### config.mk
export PLATFORM = asap7
export DESIGN_NAME = display_timing
export DESIGN_NICKNAME = d
export VERILOG_FILES = /design/src/rtl/display_timing.sv
export SDC_FILE = /design/constraint.sdc
export NUM_CORES = 1
export LEC_CHECK = 0
export BUFFER_PORTS_ARGS = -buffer_cell BUFx2_ASAP7_75t_R
export CORE_MARGIN = 0.75
export CORE_UTILIZATION = 40
export CORNER = BC
export DETAILED_ROUTE_END_ITERATION = 16
export SYNTH_ARGS = -nofsm -noshare
export SYNTH_HDL_FRONTEND = slang
export SYNTH_SLANG_ARGS = --single-unit
### constraint.sdc
# times in ps, capacitances in fF
create_clock -name pixel_clk -period 190 [get_ports pixel_clk]
set_input_delay 19 -clock pixel_clk [delete_from_list [all_inputs] [get_ports pixel_clk]]
set_output_delay 19 -clock pixel_clk [all_outputs]
set_load 0.5 [all_outputs]
### src/rtl/display_timing.sv
// Raster timing generator: free-running h/v position counters with one aligned
// output register stage producing syncs, data-enable, coordinates and strobes.
module display_timing #(
  parameter int   H_ACTIVE   = 640,
  parameter int   H_FRONT    = 16,
  parameter int   H_SYNC     = 96,
  parameter int   H_BACK     = 48,
  parameter int   V_ACTIVE   = 480,
  parameter int   V_FRONT    = 10,
  parameter int   V_SYNC     = 2,
  parameter int   V_BACK     = 33,
  parameter logic H_SYNC_POL = 1'b0,
  parameter logic V_SYNC_POL = 1'b0,
  parameter int   CW         = 10
) (
  input  logic          pixel_clk,
  input  logic          rst,
  output logic          hsync,
  output logic          vsync,
  output logic          de,
  output logic [CW-1:0] sx,
  output logic [CW-1:0] sy,
  output logic          line_start,
  output logic          frame_start
);

  localparam int H_TOTAL  = H_ACTIVE + H_FRONT + H_SYNC + H_BACK;
  localparam int V_TOTAL  = V_ACTIVE + V_FRONT + V_SYNC + V_BACK;
  localparam int HS_START = H_ACTIVE + H_FRONT;
  localparam int HS_END   = HS_START + H_SYNC;
  localparam int VS_START = V_ACTIVE + V_FRONT;
  localparam int VS_END   = VS_START + V_SYNC;

  localparam logic [CW-1:0] H_LAST = CW'(H_TOTAL - 1);
  localparam logic [CW-1:0] V_LAST = CW'(V_TOTAL - 1);

  logic [CW-1:0] h_cnt_q, h_cnt_d;
  logic [CW-1:0] v_cnt_q, v_cnt_d;
  logic [CW-1:0] sx_q, sx_d;
  logic [CW-1:0] sy_q, sy_d;
  logic          hsync_q, hsync_d;
  logic          vsync_q, vsync_d;
  logic          de_q, de_d;
  logic          line_start_q, line_start_d;
  logic          frame_start_q, frame_start_d;
  logic          in_hsync, in_vsync;

  // NOTE: every signal gets a default at the top of always_comb, so no path can
  // leave one unassigned and infer a latch.
  always_comb begin
    h_cnt_d = h_cnt_q + 1'b1;
    v_cnt_d = v_cnt_q;
    if (h_cnt_q == H_LAST) begin
      h_cnt_d = '0;
      v_cnt_d = (v_cnt_q == V_LAST) ? '0 : v_cnt_q + 1'b1;
    end

    // Outputs are decoded from the pre-increment counts so they all describe
    // the same position one cycle later.
    in_hsync      = (int'(h_cnt_q) >= HS_START) && (int'(h_cnt_q) < HS_END);
    in_vsync      = (int'(v_cnt_q) >= VS_START) && (int'(v_cnt_q) < VS_END);
    sx_d          = h_cnt_q;
    sy_d          = v_cnt_q;
    de_d          = (int'(h_cnt_q) < H_ACTIVE) && (int'(v_cnt_q) < V_ACTIVE);
    hsync_d       = in_hsync ? H_SYNC_POL : ~H_SYNC_POL;
    vsync_d       = in_vsync ? V_SYNC_POL : ~V_SYNC_POL;
    line_start_d  = (h_cnt_q == '0);
    frame_start_d = (h_cnt_q == '0) && (v_cnt_q == '0);
  end

  // NOTE: sequential state uses non-blocking assignments so every flop samples
  // the values from before the edge, independent of statement order.
  always_ff @(posedge pixel_clk or posedge rst) begin
    if (rst) begin
      h_cnt_q       <= '0;
      v_cnt_q       <= '0;
      sx_q          <= '0;
      sy_q          <= '0;
      hsync_q       <= ~H_SYNC_POL;
      vsync_q       <= ~V_SYNC_POL;
      de_q          <= 1'b0;
      line_start_q  <= 1'b0;
      frame_start_q <= 1'b0;
    end else begin
      h_cnt_q       <= h_cnt_d;
      v_cnt_q       <= v_cnt_d;
      sx_q          <= sx_d;
      sy_q          <= sy_d;
      hsync_q       <= hsync_d;
      vsync_q       <= vsync_d;
      de_q          <= de_d;
      line_start_q  <= line_start_d;
      frame_start_q <= frame_start_d;
    end
  end

  assign hsync       = hsync_q;
  assign vsync       = vsync_q;
  assign de          = de_q;
  assign sx          = sx_q;
  assign sy          = sy_q;
  assign line_start  = line_start_q;
  assign frame_start = frame_start_q;

endmodule

==> results.cfg, run 1 <==
[timing]
achievable-frequency_ghz = 5.53
final.setup.tns_ps = 0
timing.final.hold_violations = 0
timing.final.max_slew_violations = 0
timing.final.crit_share_pct = 95.1
fin_worst_skew_ps = 3.63
finalSetupViolations = 0
final.min_clock_period_ps = 181
worstMarginPinSlew_ps = 63.2
max-slew-margin-rel_pct = 80.3
grt_setup_unrepaired = no

[run_status]
run_status = finished, final reports clean

[clock_network]
cts.sink_count = 45
post_cts_resize_count = 0
postCtsSetupRepairBufs = 0
cts_tree = done
cts_max_level = 2
ctsLongestPathBuffers = 2
ctsHoldBuffers = 2
cts.reportedPaths.clkPinSlew_ps = 27
clk_root_buffer_cell = BUFx2
source_to_sink_clock_delay_at_the_later_pin_of_the_worst_skew_pair_ps = 39
cts_inserted_buffers = 5

[critical_path]
r2r_setup_slack_ps = 9
slowest_stage = DFFASRHQNx1
path_cells = INVx4 -> OR5x1 -> OR4x1 -> XNOR2x2
crit_path_max_incr_delay_ps = 60
critPathRequiredTime_ps = 217
end_kind = flop
timing.setup.critical_path_class = reg2reg
worstReg2RegStart = h_cnt_q[5]
worst_setup_path_start_kind = flop
crit_path_max_fanout = 6
crit_arrival_ps = 208
worst-r2r-cell-count = 4
rr_endpoint = sy_d[6]

[routing]
routedWlPerCell_um = 1.33
wl_um = 436
postRouteAntennaNets = 0
detail_route.first_pass.iterations = 4
route.m3.wl_um = 231
wl_on_m2_um = 160
1st_iter_drt_viols = 26
total_drc_errors_in_the_routed_layout = 0
num_vias = 1761
post_detailed_route_via_to_cell_ratio = 5.37
route.m4.wl_um = 29

[logic_synthesis]
netlist_instances = 170
synthDominantCellAreaShare_pct = 61.3
syn_avg_cell_area_um2 = 0.164
ys_seq_area_share_pct = 61.3
synth_top_cells_by_area = DFFASRHQNx1 (61%), INVx1 (6.9%), XNOR2x2 (4.6%)
synth.ff_latch_count = 45
synth_largest_area_cell = DFFASRHQNx1
synthDistinctLibCells = 28
ys.warnings.count = 1
synthesis.area_um2 = 27.8

[global_route]
wire_length_of_the_first_global_routing_pass_um = 777
number_of_global_route_vias_before_repair = 1723
grt_util_all_layers_pct = 6.29
global_route.overflow_total = 0
grt_max_degree = 25

[floorplanning]
die_h_um = 9.84
initial_core_util_pct = 41.3
row_count = 30
die_w_um = 9.84
floorplan.die_area_um2 = 96.8
coreArea_um2 = 67.4
io-pin-count = 27

[flow_run]
max_cap_viol_count = 0

[final_layout]
highest_count_cells_in_the_layout_ignoring_fill_and_taps = DFFASRHQNx1 (45), TIEHIx1 (45), INVx1 (44), BUFx2 (36), BUFx3 (21)
antennaDiodeCount = 0
layout-drive-gt1-share_pct = 28.7
areaGrowthSynthToFinish_pct = 28.0
nNetsFinal = 269
num-fill-cells = 389
end_of_flow_core_utilization_pct = 52.9
multi_input_area_um2 = 8.09
register_area_um2 = 17.1

[power_and_ir_drop]
max-vdd-ir-drop_mv = 3.33
static_leak_nw = 17.1
power_per_cell_area_nw_per_um2 = 11000

[placement]
dp_hpwl_um = 340
portBuffers = 26
gp_routability_congestion = 0.551

[worst_hold_path]
hold_path.class = in2async
==> layer usage <==
metal  share of wire [%]  GRT usage, %  up-vias
M1                     -             -      694
M2                    37          12.7      966
M3                    53          13.4       78
M4                   6.7          2.42       23
M5                   3.7          2.13        0
M6                     0             0        0
M7                     0             0        -
==> synth_stat cells <==
cell type    count
BUFx3            1
TIEHIx1          1
AND4x1           9
INVx4            1
AND2x2           3
OA21x2           1
INVx3            1
OR4x1            8
AO21x1           5
NAND2x1          1
AND5x1           2
DFFASRHQNx1     45
NOR2x1           3
OA211x2          2
NAND3x1          1
XNOR2x2          8
NOR3x1           1
OAI21x1          1
AND3x1           9
BUFx4f           1
XNOR2x1          2
INVx2            1
XOR2x2           1
INVx1           44
BUFx6f           2
OR3x1            9
OR5x1            6
AO31x2           1
==> flip-flops by register name, summed over array words and instances (netlist names) <==
name,count
h_cnt_q,10
sx,10
sy,10
sy_d,10
de,1
frame_start,1
hsync,1
line_start,1
vsync,1
==> worst max path at each step <==
| stage | startpoint | endpoint | slack [ps] | cells past startpoint |
|---|---|---|---|---|
| after floorplan | h_cnt_q[0] | sy_d[4] | 9 | 4 |
| after global placement | h_cnt_q[3] | h_cnt_q[9] | 16 | 4 |
| after detailed placement | h_cnt_q[5] | sy_d[6] | 15 | 4 |
| after CTS | h_cnt_q[5] | sy_d[6] | 10 | 4 |
| after global routing | h_cnt_q[5] | sy_d[6] | 4 | 4 |
| final | h_cnt_q[5] | sy_d[6] | 9 | 4 |
==> power by group <==
group / internal (mW) / switching (mW)
combinational: 0.00313 / 0.0160
clock: 0.0557 / 0.105
sequential: 0.212 / 0
==> logic make-up (layout without fill, tap and decap cells) <==
family / after synthesis / count (layout) / synth area share [%]
AND/OR/NAND/NOR: 52 / 52 / 18.6
XOR/XNOR: 11 / 11 / 6.44
AO/OA/AOI/OAI: 10 / 10 / 4.03
other: 1 / 45 / 0.157
buffers and inverters: 51 / 105 / 9.48
flip-flops: 45 / 45 / 61.3
==> cell type report <==
| class | count | area share, % |
|---|---|---|
| flip-flops and latches | 45 | 47.9 |
| multi-input cells | 73 | 22.7 |
| repair buffers | 50 | 11.3 |
| inverters | 47 | 6.02 |
| tie cells | 45 | 5.53 |
| well taps | 60 | 4.91 |
| clock buffers | 8 | 1.64 |
==> stage by stage <==
| step | power [mW] | instances | hold WS [ps] | area, um^2 | setup slack, ps |
|---|---|---|---|---|---|
| 6_report | 0.392 | 328 | 12.3 | 35.6 | 9.22 |
| 5_1_grt | 0.410 | 328 | 8.43 | 35.6 | 3.79 |
| 4_1_cts | 0.397 | 328 | 11.6 | 35.6 | 9.95 |
| 3_3_place_gp | 0.237 | 318 | 32.7 | 34.9 | 15.7 |
| 3_5_place_dp | 0.237 | 318 | 33.5 | 34.9 | 14.9 |
| 2_1_floorplan | 0.233 | 214 | 41.0 | 29.8 | 8.90 |
==> critical path, delay by kind of cell, from the launching register on <==
family        cells  cell delay [ps]
flops             1               60
buf+inv           1               10
simple gates      2               76
xor+xnor          1               21
No activity file was read; power rests on OpenSTA's default activity.
==> run 2: changes to the inputs <==
BUFFER_PORTS_ARGS = -buffer_cell BUFx4_ASAP7_75t_R   (was -buffer_cell BUFx2_ASAP7_75t_R)
CELL_PAD_IN_SITES_DETAIL_PLACEMENT = 1   (was unset)
CELL_PAD_IN_SITES_GLOBAL_PLACEMENT = 1   (was unset)
PLACE_DENSITY_LB_ADDON = 0.1   (was unset)
==> run 2 against run 1 <==
Effect of this change:
- sequential power hardly changed
- first-iteration DRC count is 19% lower
- critical path type unchanged
- sequential share of layout area is 0.92 points lower
- global-route usage rose by 0.26 points
- largest power group unchanged
- power grew 8.6%
- final cell count is 0.61% lower
- fmax is 1.1% lower
- setup slack worse by 2.0 ps
- critical path depth unchanged
- count of clock-buffer cells in the layout shrank 2
- hold slack worse by 8.8 ps
==> results.cfg, run 2 (synthesis gave the netlist of run 1 again) <==
[routing]
post_detailed_route_via_to_cell_ratio = 5.44
total_drc_errors_in_the_routed_layout = 0
routedWlPerCell_um = 1.48
1st_iter_drt_viols = 21
num_vias = 1772
postRouteAntennaNets = 0
wl_um = 482
detail_route.first_pass.iterations = 3

[global_route]
number_of_global_route_vias_before_repair = 1780
global_route.overflow_total = 0
wire_length_of_the_first_global_routing_pass_um = 812
grt_max_degree = 16
grt_util_all_layers_pct = 6.55

[power_and_ir_drop]
switching_power_mw = 0.133
power_frac_clock_pct = 45.7
internal_cell_power_mw = 0.293
combinationalPowerShare_pct = 4.5
power.share.switching_pct = 31.2
power_frac_seq_pct = 49.8
static_leak_nw = 18.4
max-vdd-ir-drop_mv = 4.15
power_per_cell_area_nw_per_um2 = 11700

[placement]
dp.cells = 317
portBuffers = 26
dpl_worst_slack_ps = 13.4
placedInstanceArea_um2 = 35.5
dp_hpwl_um = 391
gp_routability_congestion = 0.561

[run_status]
run_status = finished, final reports clean

[flow_run]
max_cap_viol_count = 0

[critical_path]
critPathRequiredTime_ps = 218
crit_path_max_fanout = 5
end_kind = flop
timing.setup.critical_path_class = reg2reg
crit_arrival_ps = 211
worst_setup_path_start_kind = flop

[clock_network]
cts.reportedPaths.clkPinSlew_ps = 33
ctsLongestPathBuffers = 2
post_cts_resize_count = 0
cts_tree = done
source_to_sink_clock_delay_at_the_later_pin_of_the_worst_skew_pair_ps = 42
clk_root_buffer_cell = BUFx2
cts_max_level = 2
cts.sink_count = 45
cts_inserted_buffers = 5
ctsHoldBuffers = 1
postCtsSetupRepairBufs = 0

[timing]
final.min_clock_period_ps = 183
final.setup.tns_ps = 0
max-slew-margin-rel_pct = 77.7
grt_setup_unrepaired = no
timing.final.hold_violations = 0
timing.final.max_slew_violations = 0
timing.final.crit_share_pct = 96.2
fin_worst_skew_ps = 5.35
holdWs_ps = 3.49
postLayoutSetupSlackWorst_ps = 7.20
worstMarginPinSlew_ps = 71.5
finalSetupViolations = 0
achievable-frequency_ghz = 5.47

[floorplanning]
row_count = 30
io-pin-count = 27
coreArea_um2 = 67.4
initial_core_util_pct = 41.3
floorplan.die_area_um2 = 96.8
die_w_um = 9.84
die_h_um = 9.84

[worst_hold_path]
hold_path.class = in2async

[final_layout]
antennaDiodeCount = 0
nNetsFinal = 267
post_layout_nonfiller_instances = 326
areaGrowthSynthToFinish_pct = 30.5
num-fill-cells = 460
layout-drive-gt1-share_pct = 28.2
final_area_um2 = 36.3
highest_count_cells_in_the_layout_ignoring_fill_and_taps = DFFASRHQNx1 (45), TIEHIx1 (45), INVx1 (44), BUFx4 (26), BUFx3 (21)
[run 2: cell types whose count changed in the layout (fill, tap and decap cells not counted)]
cell,change
BUFx2,-30
BUFx4,+26
INVx3,+2
BUFx12,+1
BUFx6f,-1
[run 2: path summary, 6_finish.rpt]
kind / startpoint / end / slack (ps) / cells past startpoint
worst max register to register: h_cnt_q[2] / h_cnt_q[9] / 7 / 4
max in group asynchronous: rst / hsync / 127 / 4
worst min-delay path: rst / sy[6] / 3 / 3
min in group pixel_clk: h_cnt_q[6] / sx[6] / 43 / 1
worst min register to register: h_cnt_q[6] / sx[6] / 43 / 1
worst max-delay path: h_cnt_q[2] / h_cnt_q[9] / 7 / 4
[run 2: critical path, cell delays in order (launching register included)]
cell and delay [ps]:
DFFASRHQNx1 55, OR5x1 40, OR5x1 38, XNOR2x2 23
AND2x2 14
[run 2: layout make-up]
type | count | area, um^2 | share of cell area (%)
multi-input combinational | 73 | 8.09 | 22.3
sequential | 45 | 17.1 | 47.0
clock buffer | 6 | 0.598 | 1.65
tap | 60 | 1.75 | 4.82
inverter | 47 | 2.14 | 5.90
timing repair buffer | 48 | 4.56 | 12.6
tie | 45 | 1.97 | 5.42
clock inverter | 2 | 0.146 | 0.401
[run 2: routing by layer]
layer / track usage (%) / wire, um / share of wire (%)
M3: 14.5 / 267 / 55
M6: 0 / 0 / 0
M7: 0 / 0 / 0
M4: 2.08 / 25 / 5.2
M2: 13.0 / 174 / 36
M5: 2.09 / 14 / 2.9
[run 2: metrics by stage]
step,util (%),power (mW)
2_1_floorplan,-,0.233
3_3_place_gp,52.7,0.238
3_5_place_dp,52.7,0.238
4_1_cts,53.9,0.430
5_1_grt,53.9,0.443
6_report,53.9,0.425
[run 2: power groups by stage]
stage	Combinational, mW	Clock, mW	Sequential [mW]
3_3_place_gp	0.0187	0	0.219
2_1_floorplan	0.0139	0	0.219
4_1_cts	0.0192	0.199	0.212
3_5_place_dp	0.0188	0	0.219
6_report	0.0192	0.194	0.212
5_1_grt	0.0210	0.210	0.212
